==> src/rtl/imem_pkg.sv <==
// Shared types for the loadable instruction memory: fetch fault codes and load/run states.
package imem_pkg;

   typedef enum logic [1:0] {
      FLT_OK       = 2'b00,
      FLT_MISALIGN = 2'b01,
      FLT_RANGE    = 2'b10,
      FLT_UNLOADED = 2'b11
   } fault_e;

   typedef enum logic {
      ST_LOAD = 1'b0,
      ST_RUN  = 1'b1
   } state_e;

endpackage

==> src/rtl/imem_array.sv <==
// Instruction storage: one write port, one registered read port, contents survive reset.
// Read data appears one cycle after rd_en and holds until the next enabled read.
module imem_array #(
   parameter int DATA_W = 16,
   parameter int DEPTH  = 32,
   parameter int IDX_W  = 5
) (
   input  logic              clk,
   input  logic              wr_en,
   input  logic [IDX_W-1:0]  wr_addr,
   input  logic [DATA_W-1:0] wr_data,
   input  logic              rd_en,
   input  logic [IDX_W-1:0]  rd_addr,
   output logic [DATA_W-1:0] rd_data
);

   logic [DATA_W-1:0] mem [DEPTH];

   always_ff @(posedge clk) begin
      if (wr_en) mem[wr_addr] <= wr_data;
      if (rd_en) rd_data <= mem[rd_addr];
   end

endmodule

==> src/rtl/instr_mem_loadable.sv <==
// Loadable instruction memory: program streamed in while in LOAD, byte-addressed fetch in RUN.
// Fetch latency 1 cycle through a 1-entry output register; req_ready drops while a response is stalled.
module instr_mem_loadable
   import imem_pkg::*;
#(
   parameter int DATA_W = 16,
   parameter int DEPTH  = 32,
   parameter int ADDR_W = 16
) (
   input  logic                       clk,
   input  logic                       reset,
   input  logic                       load_start,
   input  logic                       ld_valid,
   input  logic [DATA_W-1:0]          ld_data,
   input  logic                       load_done,
   output logic                       ld_overflow,
   output logic [$clog2(DEPTH+1)-1:0] prog_len,
   output logic                       running,
   input  logic                       req_valid,
   output logic                       req_ready,
   input  logic [ADDR_W-1:0]          req_addr,
   output logic                       rsp_valid,
   input  logic                       rsp_ready,
   output logic [DATA_W-1:0]          rsp_data,
   output logic [1:0]                 rsp_fault
);

   localparam int LSB_W = $clog2(DATA_W/8);
   localparam int LEN_W = $clog2(DEPTH+1);
   localparam int IDX_W = (DEPTH > 1) ? $clog2(DEPTH) : 1;
   localparam logic [ADDR_W-1:0] LSB_MASK = ADDR_W'((1 << LSB_W) - 1);

   state_e            state_q, state_d;
   logic [LEN_W-1:0]  ld_ptr;
   fault_e            fault_q, req_fault;
   logic [ADDR_W-1:0] idx;
   logic [DATA_W-1:0] rd_data;
   logic              wr_en, rd_en, accept;

   always_ff @(posedge clk or negedge reset) begin
      if (!reset) state_q <= ST_LOAD;
      else        state_q <= state_d;
   end

   always_comb begin
      state_d = state_q;
      case (state_q)
         ST_LOAD: if (load_done)  state_d = ST_RUN;
         ST_RUN:  if (load_start) state_d = ST_LOAD;
      endcase
   end

   assign running = (state_q == ST_RUN);
   assign wr_en   = !running && ld_valid && (ld_ptr != LEN_W'(DEPTH));

   // ld_ptr doubles as the program length: both advance on every stored word
   always_ff @(posedge clk or negedge reset) begin
      if (!reset) begin
         ld_ptr      <= '0;
         ld_overflow <= 1'b0;
      end else if (running) begin
         if (load_start) begin
            ld_ptr      <= '0;
            ld_overflow <= 1'b0;
         end
      end else if (ld_valid) begin
         if (wr_en) ld_ptr <= ld_ptr + 1'b1;
         else       ld_overflow <= 1'b1;
      end
   end

   assign prog_len  = ld_ptr;
   assign req_ready = running && (!rsp_valid || rsp_ready);
   assign accept    = req_valid && req_ready;
   assign idx       = req_addr >> LSB_W;

   always_comb begin
      req_fault = FLT_OK;
      if ((req_addr & LSB_MASK) != '0)      req_fault = FLT_MISALIGN;
      else if (idx >= ADDR_W'(DEPTH))       req_fault = FLT_RANGE;
      else if (idx >= ADDR_W'(ld_ptr))      req_fault = FLT_UNLOADED;
   end

   // the array is only read for in-range addresses; faulted responses mask its stale output
   assign rd_en = accept && (req_fault == FLT_OK);

   imem_array #(
      .DATA_W (DATA_W),
      .DEPTH  (DEPTH),
      .IDX_W  (IDX_W)
   ) u_array (
      .clk     (clk),
      .wr_en   (wr_en),
      .wr_addr (ld_ptr[IDX_W-1:0]),
      .wr_data (ld_data),
      .rd_en   (rd_en),
      .rd_addr (idx[IDX_W-1:0]),
      .rd_data (rd_data)
   );

   always_ff @(posedge clk or negedge reset) begin
      if (!reset) begin
         rsp_valid <= 1'b0;
         fault_q   <= FLT_OK;
      end else if (accept) begin
         rsp_valid <= 1'b1;
         fault_q   <= req_fault;
      end else if (rsp_ready) begin
         rsp_valid <= 1'b0;
      end
   end

   assign rsp_fault = fault_q;
   assign rsp_data  = (rsp_valid && fault_q == FLT_OK) ? rd_data : '0;

endmodule

==> config.mk <==
export PLATFORM = asap7
export DESIGN_NAME = instr_mem_loadable
export DESIGN_NICKNAME = d
export VERILOG_FILES = /design/src/rtl/imem_pkg.sv /design/src/rtl/imem_array.sv /design/src/rtl/instr_mem_loadable.sv
export SDC_FILE = /design/constraint.sdc
export NUM_CORES = 1
export LEC_CHECK = 0
export BUFFER_PORTS_ARGS = -buffer_cell BUFx3_ASAP7_75t_R
export CAP_MARGIN = 15
export CORE_MARGIN = 2.5
export CORE_UTILIZATION = 49
export CORNER = WC
export CTS_BUF_LIST = BUFx8_ASAP7_75t_R
export DETAILED_ROUTE_END_ITERATION = 6
export PLACE_DENSITY = 0.72
export REMOVE_ABC_BUFFERS = 1
export SETUP_SLACK_MARGIN = 2.0
export SLEW_MARGIN = 10
export SYNTH_ARGS = -nofsm -noshare
export SYNTH_HDL_FRONTEND = slang
export SYNTH_SLANG_ARGS = --single-unit
==> constraint.sdc <==
# times in ps, capacitances in fF
create_clock -name clk -period 500 [get_ports clk]
set_clock_uncertainty 15 [all_clocks]
set_input_delay 25 -clock clk [delete_from_list [all_inputs] [get_ports clk]]
set_output_delay 25 -clock clk [all_outputs]
set_load 10 [all_outputs]
# == Word level (Yosys, flattened, before mapping) ==
# Memory sizes are Yosys's and may differ from the RTL's. A register that Yosys moved wholly into a read port is not among the register bits.
# Cells that the tools add are included.
# W data, S select, Z words.
# totals
register_bits,11
wordCells,48
ram_bits,512
memories,1
output_inout_bits,28
in_bits,39
# op_classes
n_lt_le_gt_ge,2
n_reduce_logical,16
addsub,1
eq_ne,3
n_bitwise,1
mux,19
# memory_table
memory,words,width,rd,rd_ports_with_merged_regs,wr,line,rtl
u_array.mem,32,16,1,1,1,imem_array.sv:17,logic [DATA_W-1:0] mem [DEPTH];
# op_table
operator,count
$mux W6,4
$mux W16,1
$ge A15 B6 Y1,1
$ge A15 B6 Y1 const B,1
$mux W1,10
$add A6 B1 Y6 const B,1
$logic_and A1 B1 Y1,6
$mux W2,3
$ne A6 B6 Y1 const B,1
$reduce_and A3 Y1,2
$reduce_bool A2 Y1,3
$logic_not A2 Y1,2
$ne A2 B2 Y1 const B,2
$logic_not A1 Y1,2
$pmux W1 S2,1
$logic_or A1 B1 Y1,1
$not A1 Y1,1

# == Logic depth before layout (Yosys ltp) ==
# Gate-level depths: netlist of the first run.
# depth
ltp_word,6
ltp_mapped,9
ltp_nobuf,6

# == Cells and area by module ==
# From an unflattened synthesis of the first run, not the netlist that was laid out.
# hier_totals
cells_unflattened,2805
hier_area_um2,357.370
# modules_own_cells
mod,instances,cells_per_inst,seq_area_each_um2,area_per_inst_um2
imem_array,1,2704,153.965,344.963
instr_mem_loadable,1,101,4.170,12.408

# == Least setup slack after synthesis of the first run ==
# No wires, ideal clock.
# synth_path
kind,flip-flop to flip-flop
start,"register ld_ptr[2], in the netlist prog_len[2]"
end,register u_array.rd_data[4] (read register of u_array.mem)
synth_period_minus_slack_ps,521.6
setup_ps,28.5
slack_ps,-21.6
stages_incl_launch_ff,8
t_arrival_ps,478.2
required_ps,456.5
path_buffers,1
cell_sequence,DFFASRHQNx1 > INVx1 > OA22x2 > OA21x2 > OAI21x1 > BUFx2 > NAND2x1 > OA21x2
# synth_between
elab_chain_cells,6
# synth_lines
element,line,rtl
"start, declared",instr_mem_loadable.sv:34,logic [LEN_W-1:0] ld_ptr;
"start signal, assigned",instr_mem_loadable.sv:67,if (wr_en) ld_ptr <= ld_ptr + 1'b1;
$ge A15 B6 Y1,instr_mem_loadable.sv:81,else if (idx >= ADDR_W'(ld_ptr)) req_fault = FLT_UNLOADED;
$mux W2,instr_mem_loadable.sv:81,
$mux W2,instr_mem_loadable.sv:80,else if (idx >= ADDR_W'(DEPTH)) req_fault = FLT_RANGE;
$mux W2,instr_mem_loadable.sv:79,if ((req_addr & LSB_MASK) != '0) req_fault = FLT_MISALIGN;
$logic_not A2 Y1,instr_mem_loadable.sv:85,assign rd_en = accept && (req_fault == FLT_OK);
$logic_and A1 B1 Y1,instr_mem_loadable.sv:85,
"end, declared",imem_array.sv:14,output logic [DATA_W-1:0] rd_data
# No other way between the ends.
# A chain may end at the register's enable or synchronous reset.

# == Final worst setup path of the first run ==
# layout_path
start,"register ld_ptr[0], in the netlist prog_len[0]"
end,memory u_array.mem[28][14]
# layout_between
elab_chain_cells,4
# layout_lines
element,line,rtl
$ne A6 B6 Y1,instr_mem_loadable.sv:54,assign wr_en = !running && ld_valid && (ld_ptr != LEN_W'(DEPTH));
$logic_and A1 B1 Y1,instr_mem_loadable.sv:54,
$mux W1,imem_array.sv:20,if (wr_en) mem[wr_addr] <= wr_data;
$mux W1 (not written as such),imem_array.sv:20,
"end, declared",imem_array.sv:17,
# Parallel ways exist; a longest one is shown, timed or not.

==> results.json, run 1 <==
{
  "initial_core_util": 0.499,
  "clock_sinks": 539,
  "htreeDepth": 3,
  "syn_avg_cell_area_um2": 0.128,
  "hold_end": "u_array.mem[12][8]",
  "cts-root-buf": "BUFx8",
  "grt_usage": 0.0994,
  "design_area_um2": 383,
  "fin_crit_ps": 487,
  "cp.arrival_ps": 590,
  "cp_slowest_stage_delay_ps": 125,
  "slowest_stage": "DFFASRHQNx1",
  "setup_tns_ps": 0,
  "viasPerCell": 7.81,
  "crit_fanout": 12,
  "setup_viol": 0,
  "place_area_um2": 360,
  "drtAntennaViolNets": 0,
  "synthFlopType": "DFFHQNx1",
  "clock_latency_ps": 128,
  "p_leak_uw": 4.63,
  "coreArea_um2": 710,
  "ys_seq_area_frac": 0.446,
  "dieArea_um2": 1020,
  "reg2regPathDepth": 7,
  "nets": 2899,
  "maxCapViolCount": 0,
  "wl_mm": 8.59,
  "crit_required_ps": 604,
  "max_slew_margin": 0.253,
  "drive_gt1_frac": 0.222,
  "area_delta_synth_final_pct": 8.02,
  "cp-end-kind": "flip-flop",
  "drt_pre_antenna_iters": 4,
  "p_total_uw": 2820,
  "synthCells": 2773,
  "min-delay-start": "ld_data[8]",
  "yosysTopAreaCellShare": 0.434,
  "drtIter0Drc": 649,
  "tightestPinTransition_ps": 239,
  "min-delay-path-class": "input port to flip-flop",
  "hold_depth": 5,
  "n_antenna_cell": 0,
  "path_clk_slew_ps": 23,
  "reg2reg_to": "u_array.mem[28][14]",
  "min_period_over_period": 0.974,
  "ctsLongestPathBuffers": 3,
  "dp_cells": 2945,
  "critPathLaunchType": "flip-flop",
  "num_vias": 24619,
  "r2r_slack_ps": 13,
  "wire_per_inst_um": 2.72,
  "rsz0062_at_grt": "no",
  "cts_tree": "built",
  "place_congestion": 0.572,
  "drc": 0,
  "dp_hpwl_mm": 5.23,
  "worstPathCellList": "INVx8 -> OR5x1 -> AND4x2 -> AND3x2 -> BUFx2 -> NOR2x1 -> AO21x1",
  "power_density_nw_per_um2": 7370,
  "fmax_ghz": 2.05,
  "synth.area.top_cells": "DFFHQNx1 (43%), NOR2x1 (13%), AO21x1 (12%)",
  "grt_pass1_vias": 21977,
  "netlist_area_um2": 355,
  "io_buffers": 66,
  "grt_overflow": 0,
  "synth_seq_cells": 539,
  "grt_pass1_wl_mm": 12.7,
  "rows": 98,
  "peakVddDrop_mv": 3.53,
  "netlist.top_cell.by_area": "DFFHQNx1",
  "final-hold-violation-count": 0,
  "slew_viol_final": 0,
  "die_w_um": 31.9,
  "async_flop_share": 0.0204,
  "status": "finished clean",
  "die_h_um": 31.9,
  "yosysUniqueCellTypes": 36,
  "pin_count": 67,
  "grt_start_max_net_pins": 44,
  "yosysWarningCount": 1,
  "hold_ws_ps": 8.18,
  "rr_startpoint": "prog_len[0]",
  "instances_no_fill": 3152,
  "cts_buffers": 67,
  "crit_type": "flip-flop to flip-flop"
}
power by group:
part | total, µW | internal, µW | switching (µW)
clock | 781 | 432 | 349
sequential | 1460 | 1320 | 134
combinational | 582 | 314 | 265
through the flow:
stage,worst slack [ps],utilization
detailed placement,8.35,0.507
finish,13.0,0.539
floorplan,-369,-
CTS,2.49,0.538
global route,1.80,0.539
global placement,13.6,0.507
logic make-up after synthesis:
group / synth area share
compound gates: 0.212
xor+xnor: 0.000905
simple gates: 0.267
other cells: 0.000123
flops: 0.446
buf+inv: 0.0740
cell usage in the layout, fill, tap and decap left out, drive strengths merged:
cell type / instances
AO32: 2
DFFHQN: 528
OAI21: 3
BUF: 329
OR3: 26
AND2: 26
OA22: 1
DFFASRHQN: 11
NOR3: 1
XNOR2: 2
OA21: 55
AOI21: 3
AOI211: 2
TIEHI: 11
OA211: 154
AND4: 19
INV: 206
OR2: 2
NOR2: 510
NAND2: 409
AND3: 14
OR4: 24
OR5: 32
AOI22: 2
AO33: 49
AO21: 484
AO22: 1
routing by layer:
| metal | up-vias | global-route usage | wire [µm] |
|---|---|---|---|
| M1 | 9403 | - | - |
| M2 | 13462 | 0.235 | 3210 |
| M3 | 1569 | 0.197 | 4020 |
| M4 | 183 | 0.0304 | 1100 |
| M5 | 2 | 0.0214 | 255 |
| M6 | 0 | 0 | 3 |
| M7 | - | 0 | 0 |
worst max-delay path by stage:
stage | startpoint | to | slack, ps | cells after the start
finish | prog_len[0] | u_array.mem[28][14] | 13 | 7
global route | rsp_valid | rsp_data[15] | 2 | 5
CTS | rsp_valid | rsp_data[12] | 2 | 5
detailed placement | prog_len[1] | u_array.mem[20][1] | 8 | 7
global placement | prog_len[0] | u_array.mem[28][9] | 14 | 7
floorplan | req_addr[2] | u_array.rd_data[11] | -369 | 6
cells in the mapped netlist, drive strengths merged, types with 2 or more instances:
cell type / n
NOR2: 510
OAI21: 3
OR4: 24
AOI211: 2
AO21: 484
OR2: 2
INV: 171
AND2: 26
NAND2: 409
XNOR2: 2
BUF: 241
DFFASRHQN: 11
OA21: 55
AND4: 19
AO33: 49
AOI22: 2
AOI21: 3
AO32: 2
AND3: 14
OA211: 154
OR3: 26
OR5: 32
DFFHQN: 528
critical path, delay by kind of cell, from the launching register on:
| kind | cells | cell delay [ps] |
|---|---|---|
| compound gates | 1 | 36 |
| buf+inv | 2 | 88 |
| flops | 1 | 125 |
| simple gates | 4 | 211 |
registers in the layout, indices dropped and copies added, names as in the netlist:
signal,flops
u_array.mem,512
u_array.rd_data,16
prog_len,6
rsp_fault,2
ld_overflow,1
rsp_valid,1
running,1
area by class of cell:
class                           count  area (µm²)
Fill cell                        3513         327
Multi-Input combinational cell   1821         170
Sequential cell                   539         158
Timing Repair Buffer              249        23.7
Clock buffer                       80        14.0
Inverter                          171        7.83
Tap cell                          246        7.17
Clock inverter                     35        1.55
Tie cell                           11       0.481
timing repair:
item                                   4_1_cts  5_1_grt
endpoints found under the hold margin      548        0
resized for setup                            3       27
setup endpoints to repair                   23       22
hold buffers                                91        0
setup buffers                                1        0
pin swaps                                    1        0
(Power assumes the default switching activity.)
==> run 2, diff against run 1 <==
==> constraint.sdc (replaced) <==
# times in ps, capacitances in fF
create_clock -name clk -period 560 [get_ports clk]
set_clock_uncertainty 15 [all_clocks]
set_input_delay 28 -clock clk [delete_from_list [all_inputs] [get_ports clk]]
set_output_delay 28 -clock clk [all_outputs]
set_load 10 [all_outputs]
==> run 2 against run 1 <==
- non-clock buffer count fell by 17
- sequential power fell by 11%
- critical endpoint is now u_array.mem[20][4]
- hold slack got worse by 1.5 ps
- wire length fell by 0.64%
- combinational power fell by 12%
- global-route usage fell by 0.096 points
- cell count fell by 0.60%
- critical path depth did not move
- worst setup slack improved by 20 ps
- register-to-register slack improved by 20 ps
- largest power group unchanged
- die area did not move
- flip-flop and latch count did not move
==> results.json, run 2 (synthesis gave the netlist of run 1 again) <==
{
  "largest_reg_flops": 512,
  "slew_viol_final": 0,
  "power_density_nw_per_um2": 6620,
  "htreeDepth": 3,
  "die_w_um": 31.9,
  "postCtsSetupRepairBufs": 0,
  "setup_viol": 0,
  "nets": 2883,
  "fmax_ghz": 1.90,
  "ctsLongestPathBuffers": 3,
  "cp.arrival_ps": 631,
  "cts_tree": "built",
  "pre_cts_slack_ps": 44.7,
  "path_clk_slew_ps": 24,
  "fin_ws_ps": 32.6,
  "final-hold-violation-count": 0,
  "wire_per_inst_um": 2.72,
  "drive_gt1_frac": 0.219,
  "dp_cells": 2929,
  "drt_pre_antenna_iters": 4,
  "die_h_um": 31.9,
  "drc": 0,
  "grt_pass1_vias": 22074,
  "max_slew_margin": 0.239,
  "area_delta_synth_final_pct": 7.22,
  "regMostFlops": "u_array.mem",
  "grt_start_max_net_pins": 51,
  "initial_core_util": 0.499,
  "clock_latency_ps": 129,
  "clock_sinks": 539,
  "final_common_cell": "DFFHQNx1",
  "tightestPinTransition_ps": 244,
  "dieArea_um2": 1020,
  "critPathLaunchType": "flip-flop",
  "grt_pass1_wl_mm": 12.6,
  "fillCellCount": 3521,
  "pin_count": 67,
  "place_congestion": 0.564,
  "drtIter0Drc": 588,
  "cts-root-buf": "BUFx8",
  "crit_required_ps": 664,
  "dp_hpwl_mm": 5.09,
  "min_period_over_period": 0.942,
  "grt_overflow": 0,
  "maxCapViolCount": 0,
  "cts_buffers": 68,
  "peakVddDrop_mv": 2.35,
  "n_antenna_cell": 0,
  "min-delay-path-class": "input port to asynchronous set/reset pin",
  "crit_fanout": 32,
  "p_leak_uw": 4.52,
  "drtAntennaViolNets": 0,
  "design_area_um2": 380,
  "status": "finished clean",
  "grt_usage": 0.0984,
  "wl_mm": 8.53,
  "crit_type": "flip-flop to flip-flop",
  "coreArea_um2": 710,
  "num_vias": 24589,
  "viasPerCell": 7.85,
  "rows": 98,
  "final_cell_mix": "DFFHQNx1 (528), NOR2x1 (510), AO21x1 (470)",
  "rsz0062_at_grt": "no",
  "place_area_um2": 358,
  "fin_crit_ps": 527,
  "instances_no_fill": 3133,
  "io_buffers": 66,
  "cp-end-kind": "flip-flop"
}
run 2: area by class of cell:
type	instances	area, µm²	area share
multi-input combinational	1821	170	0.448
timing repair buffer	232	20.8	0.0548
sequential	539	158	0.416
tie	11	0.481	0.00127
tap	246	7.17	0.0189
inverter	171	7.81	0.0206
clock inverter	33	1.55	0.00407
clock buffer	80	14.0	0.0368
run 2: worst paths after layout:
| path | slack [ps] | depth (start not counted) | to | startpoint |
|---|---|---|---|---|
| min in group clk | 8 | 6 | rsp_fault[0] | req_addr[7] |
| max in group asynchronous | 440 | 7 | rsp_fault[1] | reset |
| hold / removal | 7 | 6 | prog_len[5] | reset |
| setup reg to reg | 33 | 7 | u_array.mem[20][4] | prog_len[2] |
| setup / recovery | 33 | 7 | u_array.mem[20][4] | prog_len[2] |
| hold reg to reg | 83 | 2 | u_array.mem[30][10] | u_array.mem[30][10] |
run 2: layer usage:
metal  track usage  wire [µm]  vias to the layer above
M1               -          -                     9368
M2           0.229       3190                    13555
M5          0.0216        248                        0
M6               0          0                        0
M3           0.198       4050                     1480
M4          0.0291       1050                      186
M7               0          0                        -
run 2: repair_timing:
| item | in CTS | in global routing |
|---|---|---|
| setup endpoints to repair | 6 | 0 |
| gates resized for setup | 1 | 0 |
| hold endpoints to repair | 534 | 0 |
| hold buffers | 91 | 0 |
run 2: worst max-delay path, stage by stage, from the launching register on:
cell and delay (ps):
DFFASRHQNx1 98, NAND2x1 42, OR5x1 55, AND4x1 90
AND4x2 63, BUFx5 68, NOR2x1 31, AO21x2 42
run 2: stage by stage:
step / utilization / setup TNS (ps) / hold slack (ps) / power [µW]
after floorplan: - / -14226 / -15.2 / 1730
after global placement: 0.504 / 0 / 20.0 / 1820
after detailed placement: 0.504 / 0 / 21.1 / 1830
after CTS: 0.535 / 0 / 0.306 / 2520
after global routing: 0.535 / 0 / 3.02 / 2580
final: 0.535 / 0 / 6.67 / 2520
run 2: where the power goes:
group,internal (µW),switching [µW]
Combinational,276,235
Clock,386,313
Sequential,1180,121
==> run 3, diff against run 2 <==
--- a/config.mk
+++ b/config.mk
@@ -7,6 +7,7 @@
 export LEC_CHECK = 0
 export BUFFER_PORTS_ARGS = -buffer_cell BUFx3_ASAP7_75t_R
 export CAP_MARGIN = 15
+export CORE_ASPECT_RATIO = 0.9
 export CORE_MARGIN = 2.5
 export CORE_UTILIZATION = 49
 export CORNER = WC
==> run 3 against run 2 <==
- combinational power hardly changed
- flip-flop and latch count stayed put
- via count is 0.18% lower
- count of clock-buffer cells in the layout is 3 higher
- power hardly changed
- first-iteration DRC count is 4.4% higher
- critical endpoint is now u_array.mem[24][2]
==> results.json, run 3 (synthesis gave the netlist of run 1 again) <==
{
  "status": "finished clean",
  "reg2reg_to": "u_array.mem[24][2]",
  "grt_usage": 0.0965,
  "multi_input_area_um2": 170,
  "crit_type": "flip-flop to flip-flop",
  "drc": 0,
  "largest_reg_flops": 512,
  "wl_mm": 8.42,
  "area_delta_synth_final_pct": 6.87,
  "coreArea_um2": 711,
  "r2r_slack_ps": 29,
  "cts_buffers": 66,
  "comb_power_share": 0.203,
  "path_clk_slew_ps": 23,
  "num_vias": 24545,
  "min-delay-path-class": "input port to flip-flop",
  "die_w_um": 33.4,
  "final_common_cell": "DFFHQNx1",
  "cp-end-kind": "flip-flop",
  "register_area_um2": 158,
  "n_antenna_cell": 0,
  "reg2regPathDepth": 7,
  "place_area_um2": 358,
  "initial_core_util": 0.499,
  "power_density_nw_per_um2": 6650,
  "maxCapViolCount": 0,
  "grt_pass1_wl_mm": 12.4,
  "fin_crit_ps": 531,
  "rows": 93,
  "min-delay-start": "ld_data[4]",
  "postCtsSetupRepairBufs": 0,
  "swShare": 0.262,
  "setup.worst_path.start": "prog_len[1]",
  "htreeDepth": 3,
  "clock_sinks": 539,
  "dieArea_um2": 1020,
  "p_switching_uw": 660,
  "drive_gt1_frac": 0.216,
  "sequentialPowerShare": 0.517,
  "min_period_over_period": 0.948,
  "hold_end": "u_array.mem[19][4]",
  "die_h_um": 30.5,
  "dp_hpwl_mm": 5.14,
  "grt_pass1_vias": 21580,
  "cp.arrival_ps": 632,
  "power_frac_clock": 0.280,
  "fin_util": 0.533,
  "hold_ws_ps": 4.86,
  "clock_latency_ps": 126,
  "setup_tns_ps": 0,
  "drtIter0Drc": 614,
  "design_area_um2": 379,
  "fillCellCount": 3441,
  "rr_startpoint": "prog_len[1]",
  "tightestPinTransition_ps": 263,
  "grt_start_max_net_pins": 49,
  "peakVddDrop_mv": 2.24,
  "grt_overflow": 0,
  "place_congestion": 0.599,
  "ctsLongestPathBuffers": 3,
  "drtAntennaViolNets": 0,
  "regMostFlops": "u_array.mem",
  "p_int_uw": 1850,
  "critPathLaunchType": "flip-flop",
  "pin_count": 67,
  "drt_pre_antenna_iters": 6,
  "cts_tree": "built",
  "slew_viol_final": 0,
  "wire_per_inst_um": 2.71,
  "fmax_ghz": 1.88,
  "hold_depth": 3,
  "nets": 2872,
  "p_total_uw": 2520,
  "p_leak_uw": 4.52,
  "crit_required_ps": 661,
  "io_buffers": 66,
  "rsz0062_at_grt": "no",
  "cts-root-buf": "BUFx8",
  "setup_viol": 0,
  "max_slew_margin": 0.178,
  "viasPerCell": 7.91,
  "crit_fanout": 9,
  "final_cell_mix": "DFFHQNx1 (528), NOR2x1 (510), AO21x1 (470)",
  "final-hold-violation-count": 0
}
[run 3: cell types whose count changed in the layout (fill, tap and decap cells not counted), moves of 3 or more]
cell	delta
BUFx2	-3
BUFx3	-4
BUFx8	+3
INVx1	-7
INVx2	-5
[run 3: critical path, cell delays in order, from the launching register on]
cell	delay, ps
DFFASRHQNx1	127
INVx8	23
OR5x1	47
AND4x1	92
AND3x2	87
BUFx2	63
NOR2x1	26
AO21x1	37
[run 3: final cells by class]
| class | count | area share |
|---|---|---|
| well taps | 233 | 0.0179 |
| clock inverters | 22 | 0.00269 |
| clock buffers | 83 | 0.0383 |
| inverters | 171 | 0.0206 |
| repair buffers | 223 | 0.0528 |
| tie cells | 11 | 0.00127 |
| flip-flops and latches | 539 | 0.417 |
| multi-input cells | 1821 | 0.449 |
[run 3: stage by stage]
stage / setup WS (ps) / cells
floorplan: -312 / 2542
global placement: 58.3 / 2919
detailed placement: 47.2 / 2919
CTS: 25.9 / 3103
global route: 6.85 / 3103
finish: 28.9 / 3103
[run 3: layer usage]
layer | track usage | vias up | wire [µm]
M7 | 0 | - | 0
M1 | - | 9340 | -
M5 | 0.0169 | 4 | 184
M6 | 0 | 0 | 5
M3 | 0.185 | 1610 | 3810
M2 | 0.237 | 13434 | 3270
M4 | 0.0305 | 157 | 1150
[run 3: how the worst max path moves through the flow]
stage | end | slack [ps]
floorplan | u_array.rd_data[11] | -312
global placement | u_array.mem[30][4] | 58
finish | u_array.mem[24][2] | 29
global route | rsp_data[2] | 7
detailed placement | u_array.mem[24][2] | 47
CTS | rsp_data[2] | 26
[run 3: power groups by stage]
stage               Combinational [µW]  Clock (µW)  Sequential, µW
finish                             511         705            1300
global route                       537         739            1310
CTS                                510         707            1300
detailed placement                 497           0            1330
global placement                   491           0            1330
floorplan                          404           0            1320
[run 3: what timing repair did]
| item | in CTS | in global routing |
|---|---|---|
| hold buffers | 79 | 0 |
| endpoints found under the hold margin | 532 | 0 |
| gates resized for setup | 1 | 0 |
| setup endpoints to repair | 2 | 0 |
